`src/rtl/mem_access_unit.sv`:
```
// mem_access_unit: MEM-stage load/store initiator with sub-word extraction and read-modify-write stores.
module mem_access_unit #(
    parameter int ADDR_W = 32
) (
    input  logic              clk,
    input  logic              reset_n,
    input  logic              req_valid,
    output logic              req_ready,
    input  logic              req_write,
    input  logic [1:0]        req_size,
    input  logic              req_unsigned,
    input  logic [ADDR_W-1:0] req_addr,
    input  logic [31:0]       req_wdata,
    output logic              rsp_valid,
    output logic [31:0]       rsp_rdata,
    output logic              rsp_err,
    output logic              memWrite,
    output logic              memRead,
    output logic [ADDR_W-1:0] address,
    output logic [31:0]       writedata,
    input  logic [31:0]       readdata
);
    typedef enum logic [2:0] {IDLE, RD, WR, RMW_RD, RMW_WR, RESP, ERR} state_t;

    state_t            state_q, state_d;
    logic [ADDR_W-1:0] addr_q, addr_d;
    logic [1:0]        size_q, size_d;
    logic              write_q, write_d;
    logic              uns_q, uns_d;
    logic [31:0]       data_q, data_d;
    logic              accept, misalign;
    logic [7:0]        lane_b;
    logic [15:0]       lane_h;
    logic [31:0]       load_ext, merged;

    assign accept   = req_valid && state_q == IDLE;
    assign misalign = (req_size == 2'b01 && req_addr[0]) ||
                      (req_size == 2'b10 && req_addr[1:0] != 2'b00) ||
                      req_size == 2'b11;

    always_ff @(posedge clk or negedge reset_n) begin
        if (!reset_n) begin
            state_q <= IDLE;
            addr_q  <= '0;
            size_q  <= '0;
            write_q <= 1'b0;
            uns_q   <= 1'b0;
            data_q  <= '0;
        end else begin
            state_q <= state_d;
            addr_q  <= addr_d;
            size_q  <= size_d;
            write_q <= write_d;
            uns_q   <= uns_d;
            data_q  <= data_d;
        end
    end

    // data_q holds store data until RD/RMW_RD replace it with the extended load or merged word
    always_comb begin
        lane_b   = readdata[{addr_q[1:0], 3'b000} +: 8];
        lane_h   = addr_q[1] ? readdata[31:16] : readdata[15:0];
        load_ext = size_q == 2'b00 ? {{24{~uns_q & lane_b[7]}}, lane_b} :
                   size_q == 2'b01 ? {{16{~uns_q & lane_h[15]}}, lane_h} : readdata;
        merged   = readdata;
        if (size_q == 2'b00)
            merged[{addr_q[1:0], 3'b000} +: 8] = data_q[7:0];
        else
            merged[{addr_q[1], 4'b0000} +: 16] = data_q[15:0];
        addr_d  = accept ? req_addr : addr_q;
        size_d  = accept ? req_size : size_q;
        write_d = accept ? req_write : write_q;
        uns_d   = accept ? req_unsigned : uns_q;
        data_d  = accept ? req_wdata :
                  state_q == RD ? load_ext :
                  state_q == RMW_RD ? merged : data_q;
    end

    always_comb begin
        state_d = state_q;
        case (state_q)
            IDLE:         if (accept) state_d = misalign ? ERR : !req_write ? RD :
                                                req_size == 2'b10 ? WR : RMW_RD;
            RD, WR:       state_d = RESP;
            RMW_RD:       state_d = RMW_WR;
            RMW_WR:       state_d = RESP;
            default:      state_d = IDLE;
        endcase
    end

    always_comb begin
        req_ready = state_q == IDLE;
        memRead   = state_q == RD || state_q == RMW_RD;
        memWrite  = state_q == WR || state_q == RMW_WR;
        address   = (memRead || memWrite) ? {2'b00, addr_q[ADDR_W-1:2]} : '0;
        writedata = memWrite ? data_q : '0;
        rsp_valid = state_q == RESP || state_q == ERR;
        rsp_err   = state_q == ERR;
        rsp_rdata = (state_q == RESP && !write_q) ? data_q : '0;
    end
endmodule

```
`config.mk`:
```
export PLATFORM = asap7
export DESIGN_NAME = mem_access_unit
export DESIGN_NICKNAME = d
export VERILOG_FILES = /design/src/rtl/mem_access_unit.sv
export SDC_FILE = /design/constraint.sdc
export NUM_CORES = 1
export LEC_CHECK = 0
export ABC_AREA = 1
export BUFFER_PORTS_ARGS = -buffer_cell BUFx3_ASAP7_75t_R
export CAP_MARGIN = 15
export CORE_ASPECT_RATIO = 0.6
export CORE_UTILIZATION = 45
export CORNER = WC
export DETAILED_ROUTE_END_ITERATION = 6
export PLACE_DENSITY = 0.73
export SLEW_MARGIN = 25
export SYNTH_ARGS = -nofsm -noshare
export SYNTH_HDL_FRONTEND = slang
export SYNTH_SLANG_ARGS = --single-unit
```
`constraint.sdc`:
```
# times in ps, capacitances in fF
create_clock -name clk -period 380 [get_ports clk]
set_clock_uncertainty 15 [all_clocks]
set_input_delay 19 -clock clk [delete_from_list [all_inputs] [get_ports clk]]
set_output_delay 19 -clock clk [all_outputs]
set_load 2 [all_outputs]
```
==> flow_metrics.py, run 1 <==
metrics = {
    "outcome": {
        "status": "finished with violations",
        "violations": "setup timing",
    },
    "floorplanning": {
        "die_x_um": 21.49,
        "pin_count": 204,
        "core_um2": 225.7,
        "die_area_um2": 294.3,
        "fp.dieH_um": 13.70,
        "start_util_pct": 45.45,
        "core.rowCount": 43,
    },
    "final_layout": {
        "drive_gt1_share_pct": 51.26,
        "num-fill-cells": 1095,
        "area_delta_synth_final_pct": 60.60,
        "insertedDiodeCount": 0,
        "final_cell_mix": "BUFx2 (293), BUFx3 (198), OAI21x1 (124)",
        "final_core_util_pct": 73.00,
        "final_area_um2": 164.8,
        "fin_nets": 1568,
        "final_cell_count_no_fill": 1555,
        "final_common_cell": "BUFx2",
    },
    "drt": {
        "viasPerCell": 6.794,
        "ant_nets": 0,
        "dr.pass1.iters": 4,
        "routed_wl_um": 3496,
        "drt_iter0_drc": 166,
        "drc": 0,
        "routedWlPerCell_um": 2.248,
        "vias": 10570,
    },
    "synthesis": {
        "syn_area_um2": 102.6,
        "ys_ff_latch": 71,
        "synthAdderAreaFrac_pct": 0,
        "avgSynthCellArea_um2": 0.1197,
        "synth_compound_area_share_pct": 33.56,
        "synth_comb_area_leader": "compound AO/OA/AOI/OAI gates",
        "synth_xor_area_share_pct": 0,
        "postSynth.asyncResetShare_pct": 100.0,
        "synth-simple-area-share_pct": 30.02,
        "ys_types": 29,
        "synth_top_flop_cell": "DFFASRHQNx1",
        "ys_warn_count": 1,
        "yosysSeqAreaShare_pct": 26.24,
        "netlist_instances": 857,
    },
    "setup_path": {
        "slowest_stage": "DFFASRHQNx1",
        "timing.rr.end": "addr_q[9]",
        "startpoint_type": "flip-flop",
        "worst-path-buf-inv": 5,
        "crit_chain": "BUFx3, BUFx6f, OR4x2, BUFx6f, BUFx12f, NOR2x1, BUFx3",
        "arrival_ps": 479,
        "worstRegToRegCells": 9,
        "cpPeakStageDelay_ps": 99,
        "crit_path_start": "state_q[2]",
        "reg2reg_slack_ps": -95,
        "crit_family": "buffers and inverters",
        "cp.required_ps": 346,
        "worstReg2RegStart": "state_q[0]",
        "crit_fanout": 5,
        "end_kind": "output pin",
        "crit_type": "flip-flop to output pin",
    },
    "worst_hold_path": {
        "worstHoldStart": "readdata[31]",
        "min_to": "data_q[31]",
        "min_path_cells": 7,
        "hold_path_class": "input pin to flip-flop",
    },
    "grt": {
        "grt_max_degree": 34,
        "grt_overflow": 0,
        "grt.total_usage_pct": 13.78,
        "grt_first_pass_wirelength_um": 5135,
        "grt_pass1_vias": 9875,
    },
    "clock_network": {
        "htree_levels": 3,
        "cts.sinks": 71,
        "cts_buffer_depth": 2,
        "cts_tree": "built",
        "root_buffer": "BUFx4",
        "clk_pin_slew_ps": 37,
        "numCtsBuffers": 9,
        "clk_latency_ps": 96,
    },
    "sta": {
        "slew_headroom_pct": 60.77,
        "min_period_over_period_pct": 134.9,
        "max_freq_mhz": 1951,
        "drv_slew": 0,
        "period_needed_ps": 512.5,
        "hold_viol": 0,
        "worst_pin_slew_ps": 125.5,
        "rsz0062_at_grt": "yes",
        "final-setup-viol-count": 170,
        "timing.final.ws_setup_ps": -132.5,
    },
    "place": {
        "dp_cells": 1248,
        "placement.io_buffers": 201,
        "dpl-instance-area_um2": 131.7,
        "place.gp.congestion": 0.5981,
        "dp.final_hpwl_um": 2361,
        "dp_worst_setup_slack_ps": -57.91,
    },
    "power_and_ir_drop": {
        "ir_drop_mv": 7.190,
        "p_total_mw": 2.467,
        "p_leak_nw": 2160,
        "p_per_area_mw_per_mm2": 14980,
    },
    "flow_run": {
        "maxCapViolations": 0,
    },
}
[area by class of cell]
class,count,area [µm²],share of cell area [%]
clock inverters,2,0.1750,0.1062
tie cells,73,3.193,1.938
well taps,86,2.508,1.522
repair inverters,2,0.2333,0.1416
multi-input cells,623,70.22,42.62
inverters,93,4.549,2.761
clock buffers,13,1.443,0.8761
flip-flops and latches,71,26.91,16.34
repair buffers,592,55.52,33.70
[worst register-to-register path, stage delays in order, from the launching register on]
cell	delay, ps
DFFASRHQNx1	117
BUFx2	45
BUFx3	27
AND3x4	41
NAND2x2	39
BUFx6f	52
INVx11	22
BUFx12f	50
NOR2x1	17
AO21x1	25
[sequential cells by signal, summed over array words and instances (netlist names)]
register,cells
write_q,1
state_q,3
size_q,2
data_q,32
uns_q,1
addr_q,32
[worst max path at each step]
stage	to	cells past startpoint
2_1_floorplan	data_q[21]	8
3_3_place_gp	data_q[21]	8
3_5_place_dp	data_q[21]	8
4_1_cts	address[1]	7
5_1_grt	rsp_rdata[27]	7
6_report	rsp_rdata[20]	7
[where the power goes]
part	leakage (nW)	internal [mW]	switching [mW]
registers	163	0.295	0.103
logic	1970	0.903	1.05
clock network	27.1	0.0548	0.0635
total	2160	1.25	1.21
[synth_stat cells, types with 2 or more instances]
cell type	n	share of area (%)
BUFx3	16	1.4
INVx2	4	0.23
BUFx2	41	2.9
NAND2x2	5	0.71
NOR2x1	142	12
OR3x1	3	0.26
AO21x1	69	5.9
INVx3	3	0.21
AND3x1	7	0.60
NOR3x1	7	1.1
NOR2x2	3	0.43
AOI21x1	69	7.8
OAI21x1	124	14
DFFASRHQNx1	71	26
NAND3x1	28	4.4
BUFx6f	9	1.3
AND2x4	2	0.28
NAND2x1	81	6.9
AOI211x1	12	2.0
INVx1	86	3.7
OA21x2	17	1.7
BUFx4f	2	0.23
AND2x2	37	3.2
AOI22x1	14	2.0
[routing by layer]
metal	part of all wire, %	up-vias	routed length (µm)	global-route usage [%]
M7	0	-	0	0
M6	0	0	0	0
M5	4.1	2	145	4.339
M4	15	166	518	5.753
M3	45	864	1559	24.83
M2	36	5603	1272	33.05
M1	-	3930	-	-
[per-stage QoR]
stage	setup TNS, ps	hold slack, ps
floorplan	-2314	-24.25
global placement	-3788	37.04
detailed placement	-4266	37.76
CTS	-13582	0.3724
global route	-19316	0.3831
finish	-17016	4.103
[cell families (layout without fill, tap and decap cells)]
logic type / after synthesis / count (layout)
flip-flops: 71 / 71
AND/OR/NAND/NOR: 316 / 318
buffers and inverters: 163 / 702
AO/OA/AOI/OAI: 305 / 305
other: 2 / 73
[timing repair]
item	CTS	global route
gates resized for setup	97	88
hold buffers	239	3
setup buffers	27	8
gates cloned	7	8
hold endpoints to repair	104	6
endpoints found under the setup margin	164	168
pin swaps	10	13
Power figures use the tool's default switching activity.
==> run 2: changes to the inputs <==
--- a/config.mk
+++ b/config.mk
@@ -8,7 +8,6 @@
 export ABC_AREA = 1
 export BUFFER_PORTS_ARGS = -buffer_cell BUFx3_ASAP7_75t_R
 export CAP_MARGIN = 15
-export CORE_ASPECT_RATIO = 0.6
 export CORE_UTILIZATION = 45
 export CORNER = WC
 export DETAILED_ROUTE_END_ITERATION = 6
==> flow_metrics.py, run 2 (synthesis results as in run 1) <==
metrics = {
    "power_and_ir_drop": {
        "p_per_area_mw_per_mm2": 14760,
        "p_leak_nw": 2128,
        "ir_drop_mv": 6.425,
    },
    "place": {
        "placement.io_buffers": 201,
        "dpl-instance-area_um2": 133.6,
        "place.gp.congestion": 0.5908,
        "dp.final_hpwl_um": 2244,
        "dp_worst_setup_slack_ps": -33.54,
    },
    "setup_path": {
        "slowest_stage": "DFFASRHQNx1",
        "cp.required_ps": 346,
        "cpPeakStageDelay_ps": 117,
        "crit_type": "flip-flop to output pin",
        "crit_fanout": 25,
        "worst-path-buf-inv": 5,
        "crit_chain": "BUFx3, BUFx6f, NAND2x2, OAI21x1, BUFx3, BUFx12f, AND2x2, BUFx3",
        "arrival_ps": 492,
        "end_kind": "output pin",
        "startpoint_type": "flip-flop",
        "crit_top_cell": "BUFx3",
        "reg2reg_slack_ps": -119,
        "crit_family": "buffers and inverters",
    },
    "sta": {
        "worst_pin_slew_ps": 187.7,
        "final-setup-viol-count": 170,
        "slew_headroom_pct": 41.34,
        "drv_slew": 0,
        "timing.final.ws_setup_ps": -146.1,
        "holdWs_ps": 3.291,
        "hold_viol": 0,
        "min_period_over_period_pct": 138.5,
        "max_freq_mhz": 1901,
        "rsz0062_at_grt": "yes",
        "tns_ps": -19725,
        "period_needed_ps": 526.1,
    },
    "floorplanning": {
        "core.rowCount": 55,
        "start_util_pct": 45.85,
        "die_area_um2": 292.3,
        "core_um2": 223.7,
        "fp.dieH_um": 17.10,
        "die_x_um": 17.10,
        "pin_count": 204,
    },
    "final_layout": {
        "drive_gt1_share_pct": 51.51,
        "final_cell_mix": "BUFx2 (294), BUFx3 (172), OAI21x1 (124)",
        "area_delta_synth_final_pct": 60.28,
        "final_common_cell": "BUFx2",
        "insertedDiodeCount": 0,
        "reg.largest.list": "addr_q: 32 flops, data_q: 32 flops, state_q: 3 flops",
        "final_area_um2": 164.4,
        "fin_nets": 1556,
    },
    "drt": {
        "routedWlPerCell_um": 2.193,
        "drt_iter0_drc": 127,
        "vias": 10480,
        "ant_nets": 0,
        "dr.pass1.iters": 5,
        "routed_wl_um": 3439,
        "viasPerCell": 6.686,
        "drc": 0,
    },
    "outcome": {
        "status": "finished with violations",
        "violations": "setup timing",
    },
    "clock_network": {
        "clk_pin_slew_ps": 46,
        "htree_levels": 3,
        "cts_tree": "built",
        "clk_latency_ps": 99,
        "cts.sinks": 71,
        "cts_buffer_depth": 2,
        "numCtsBuffers": 9,
        "root_buffer": "BUFx4",
    },
    "grt": {
        "grt_pass1_vias": 9693,
        "grt.total_usage_pct": 13.70,
        "grt_overflow": 0,
        "grt_first_pass_wirelength_um": 5004,
        "grt_max_degree": 33,
    },
    "worst_hold_path": {
        "hold_path_class": "input pin to asynchronous set/reset pin",
    },
    "flow_run": {
        "maxCapViolations": 0,
    },
}
run 2: through the flow:
stage	cells	total power, mW	util [%]
floorplan	928	1.623	-
global placement	1278	1.987	59.73
detailed placement	1278	2.001	59.73
CTS	1556	2.317	71.30
global route	1568	2.507	73.49
finish	1568	2.427	73.49
run 2: path summary, 6_finish.rpt:
| check | startpoint | to | cells after the start |
|---|---|---|---|
| setup / recovery | state_q[0] | writedata[10] | 8 |
| hold / removal | reset_n | size_q[1] | 5 |
| setup reg to reg | state_q[2] | addr_q[7] | 10 |
| hold reg to reg | write_q | write_q | 2 |
| max in group asynchronous | reset_n | data_q[30] | 5 |
| min in group clk | req_wdata[31] | data_q[31] | 6 |
run 2: tightest hold or removal path, cell delays in order:
cell	delay, ps
BUFx2	19
BUFx2	22
BUFx2	23
BUFx3	32
BUFx3	49
run 2: layout make-up:
type | count | area [µm²]
clock buffers | 9 | 0.9185
clock inverters | 7 | 1.371
fillers | 959 | 59.31
inverters | 93 | 4.432
multi-input cells | 621 | 69.65
flip-flops and latches | 71 | 26.91
well taps | 110 | 3.208
tie cells | 73 | 3.193
repair buffers | 584 | 54.73
run 2: power breakdown:
part | internal [mW] | switching (mW)
logic | 0.872 | 1.02
clock network | 0.0436 | 0.0803
registers | 0.295 | 0.111
run 2: what timing repair did:
action,4_1_cts,5_1_grt
gates cloned,1,2
setup buffers,19,7
setup endpoints to repair,165,170
gates resized for setup,87,68
hold buffers,242,4
pin swaps,5,2
endpoints found under the hold margin,105,4
run 2: per-layer routing:
layer | wire length (µm) | up-vias | global-route usage, %
M1 | - | 3906 | -
M2 | 1152 | 5596 | 30.57
M3 | 1745 | 840 | 28.92
M4 | 406 | 142 | 3.370
M5 | 135 | 0 | 3.618
M6 | 0 | 0 | 0
M7 | 0 | - | 0
==> run 3: changes to the inputs <==
--- a/config.mk
+++ b/config.mk
@@ -8,6 +8,7 @@
 export ABC_AREA = 1
 export BUFFER_PORTS_ARGS = -buffer_cell BUFx3_ASAP7_75t_R
 export CAP_MARGIN = 15
+export CORE_MARGIN = 2.5
 export CORE_UTILIZATION = 45
 export CORNER = WC
 export DETAILED_ROUTE_END_ITERATION = 6
==> flow_metrics.py, run 3 (synthesis results as in run 1) <==
metrics = {
    "power_and_ir_drop": {
        "switching_power_mw": 1.245,
        "combinationalPowerShare_pct": 79.7,
        "p_leak_nw": 2293,
        "internal_power_mw": 1.284,
        "p_per_area_mw_per_mm2": 14870,
        "ir_drop_mv": 7.083,
        "clockPowerShare_pct": 4.7,
        "p_seq_share_pct": 15.6,
        "netSwitchingFraction_pct": 49.20,
    },
    "sta": {
        "worst_pin_slew_ps": 142.3,
        "holdWs_ps": 4.320,
        "timing.final.ws_setup_ps": -130.9,
        "final-setup-viol-count": 169,
        "max_freq_mhz": 1957,
        "rsz0062_at_grt": "yes",
        "slew_headroom_pct": 55.52,
        "min_period_over_period_pct": 134.4,
        "period_needed_ps": 510.9,
        "hold_viol": 0,
        "drv_slew": 0,
    },
    "place": {
        "dp_cells": 1276,
        "dpl-instance-area_um2": 132.9,
        "dp_worst_setup_slack_ps": -32.69,
        "place.gp.congestion": 0.5977,
        "dp.final_hpwl_um": 2505,
        "placement.io_buffers": 201,
    },
    "floorplanning": {
        "die_x_um": 20.10,
        "core_um2": 222.9,
        "start_util_pct": 46.02,
        "die_area_um2": 403.9,
        "fp.dieH_um": 20.10,
        "core.rowCount": 55,
        "pin_count": 204,
    },
    "drt": {
        "drt_iter0_drc": 159,
        "viasPerCell": 6.661,
        "ant_nets": 0,
        "m3_length_um": 1922,
        "wl_m2_um": 1204,
        "routedWlPerCell_um": 2.388,
        "routed_wl_um": 3832,
        "wl_m4_um": 527,
        "drc": 0,
        "dr.pass1.iters": 4,
        "vias": 10690,
    },
    "clock_network": {
        "htree_levels": 3,
        "cts.sinks": 71,
        "clk_pin_slew_ps": 39,
        "cts_tree": "built",
        "clk_latency_ps": 98,
        "root_buffer": "BUFx4",
        "numCtsBuffers": 9,
        "cts_buffer_depth": 2,
    },
    "setup_path": {
        "cp.depth": 6,
        "worstReg2RegStart": "state_q[0]",
        "cpPeakStageDelay_ps": 111,
        "crit_end": "rsp_rdata[31]",
        "crit_chain": "BUFx3, OR4x2, BUFx3, BUFx6f, NOR2x1, BUFx3",
        "worst-path-buf-inv": 4,
        "timing.rr.end": "data_q[8]",
        "cp.required_ps": 346,
        "startpoint_type": "flip-flop",
        "crit_type": "flip-flop to output pin",
        "end_kind": "output pin",
        "crit_top_cell": "BUFx3",
        "crit_fanout": 5,
        "crit_path_start": "state_q[0]",
        "reg2reg_slack_ps": -111,
        "crit_family": "buffers and inverters",
        "arrival_ps": 477,
        "worstRegToRegCells": 13,
        "slowest_stage": "DFFASRHQNx1",
    },
    "final_layout": {
        "drive_gt1_share_pct": 52.84,
        "final_common_cell": "BUFx2",
        "final_cell_mix": "BUFx2 (295), BUFx3 (202), OAI21x1 (124)",
        "insertedDiodeCount": 0,
        "final_area_um2": 170.3,
        "num-fill-cells": 921,
        "area_delta_synth_final_pct": 65.99,
        "reg.largest.list": "addr_q: 32 flops, data_q: 32 flops, state_q: 3 flops",
        "final_cell_count_no_fill": 1605,
        "final_core_util_pct": 76.38,
        "fin_nets": 1593,
    },
    "grt": {
        "grt_pass1_vias": 9954,
        "grt_max_degree": 33,
        "grt_first_pass_wirelength_um": 5562,
        "grt.total_usage_pct": 10.70,
        "grt_overflow": 0,
    },
    "outcome": {
        "violations": "setup timing",
        "status": "finished with violations",
    },
    "flow_run": {
        "maxCapViolations": 0,
    },
    "worst_hold_path": {
        "hold_path_class": "input pin to flip-flop",
    },
}
## run 3: cell types whose count changed in the layout (fill, tap and decap cells not counted), sizes merged
cell,change
CKINVDC,-2
BUF,+35
AND2,+1
INV,+3
## run 3: stage by stage
step                      power (mW)  setup TNS [ps]
after detailed placement       1.997           -3025
after global routing           2.619          -18433
after floorplan                1.623           -2314
final                          2.532          -15987
after global placement         1.985           -2620
after CTS                      2.412          -13757
## run 3: cell type report
class | instances | area, µm² | share of cell area, %
clock inverters | 7 | 0.8894 | 0.5223
well taps | 110 | 3.208 | 1.884
clock buffers | 9 | 0.9185 | 0.5394
repair buffers | 619 | 59.41 | 34.89
multi-input cells | 622 | 71.05 | 41.72
inverters | 93 | 4.549 | 2.671
repair inverters | 1 | 0.1458 | 0.08562
flip-flops and latches | 71 | 26.91 | 15.81
tie cells | 73 | 3.193 | 1.875
## run 3: power by group through the flow
stage,Sequential [mW],Combinational (mW),Clock (mW)
3_5_place_dp,0.390,1.61,0
3_3_place_gp,0.388,1.60,0
6_report,0.395,2.02,0.118
2_1_floorplan,0.375,1.25,0
4_1_cts,0.383,1.91,0.119
5_1_grt,0.399,2.09,0.126
## run 3: worst reg2reg max path, stage delays in order (launching register included)
cell,delay (ps)
DFFASRHQNx1,105
INVx2,20
BUFx2,31
BUFx3,25
BUFx3,25
BUFx4f,27
NAND2x2,24
NOR2x2,34
NOR2x2,34
BUFx12f,40
NAND2x2,20
OAI21x1,22
AOI21x1,20
OAI21x1,24
## run 3: per-layer routing
layer | up-vias | track usage [%] | share of wire, %
M2 | 5687 | 22.86 | 31
M1 | 3976 | - | -
M7 | - | 0 | 0
M5 | 0 | 3.124 | 4.6
M3 | 882 | 22.15 | 50
M4 | 146 | 3.713 | 14
M6 | 0 | 0 | 0
## run 3: worst min path at each step
stage                     slack (ps)     startpoint  depth (start not counted)    endpoint
after detailed placement          36        reset_n                          1  addr_q[18]
after global placement            35        reset_n                          1  addr_q[18]
final                              4  req_wdata[26]                          6  data_q[26]
after floorplan                  -24        reset_n                          0   addr_q[0]
after CTS                        0.5  req_wdata[25]                          6  data_q[25]
after global routing               1   readdata[29]                          6   data_q[5]
## run 3: what timing repair did
action / CTS / global route
hold buffers: 241 / 5
gates cloned: 17 / 1
setup buffers: 34 / 22
gates resized for setup: 167 / 84
setup endpoints to repair: 162 / 166
pin swaps: 21 / 22
hold endpoints to repair: 103 / 8
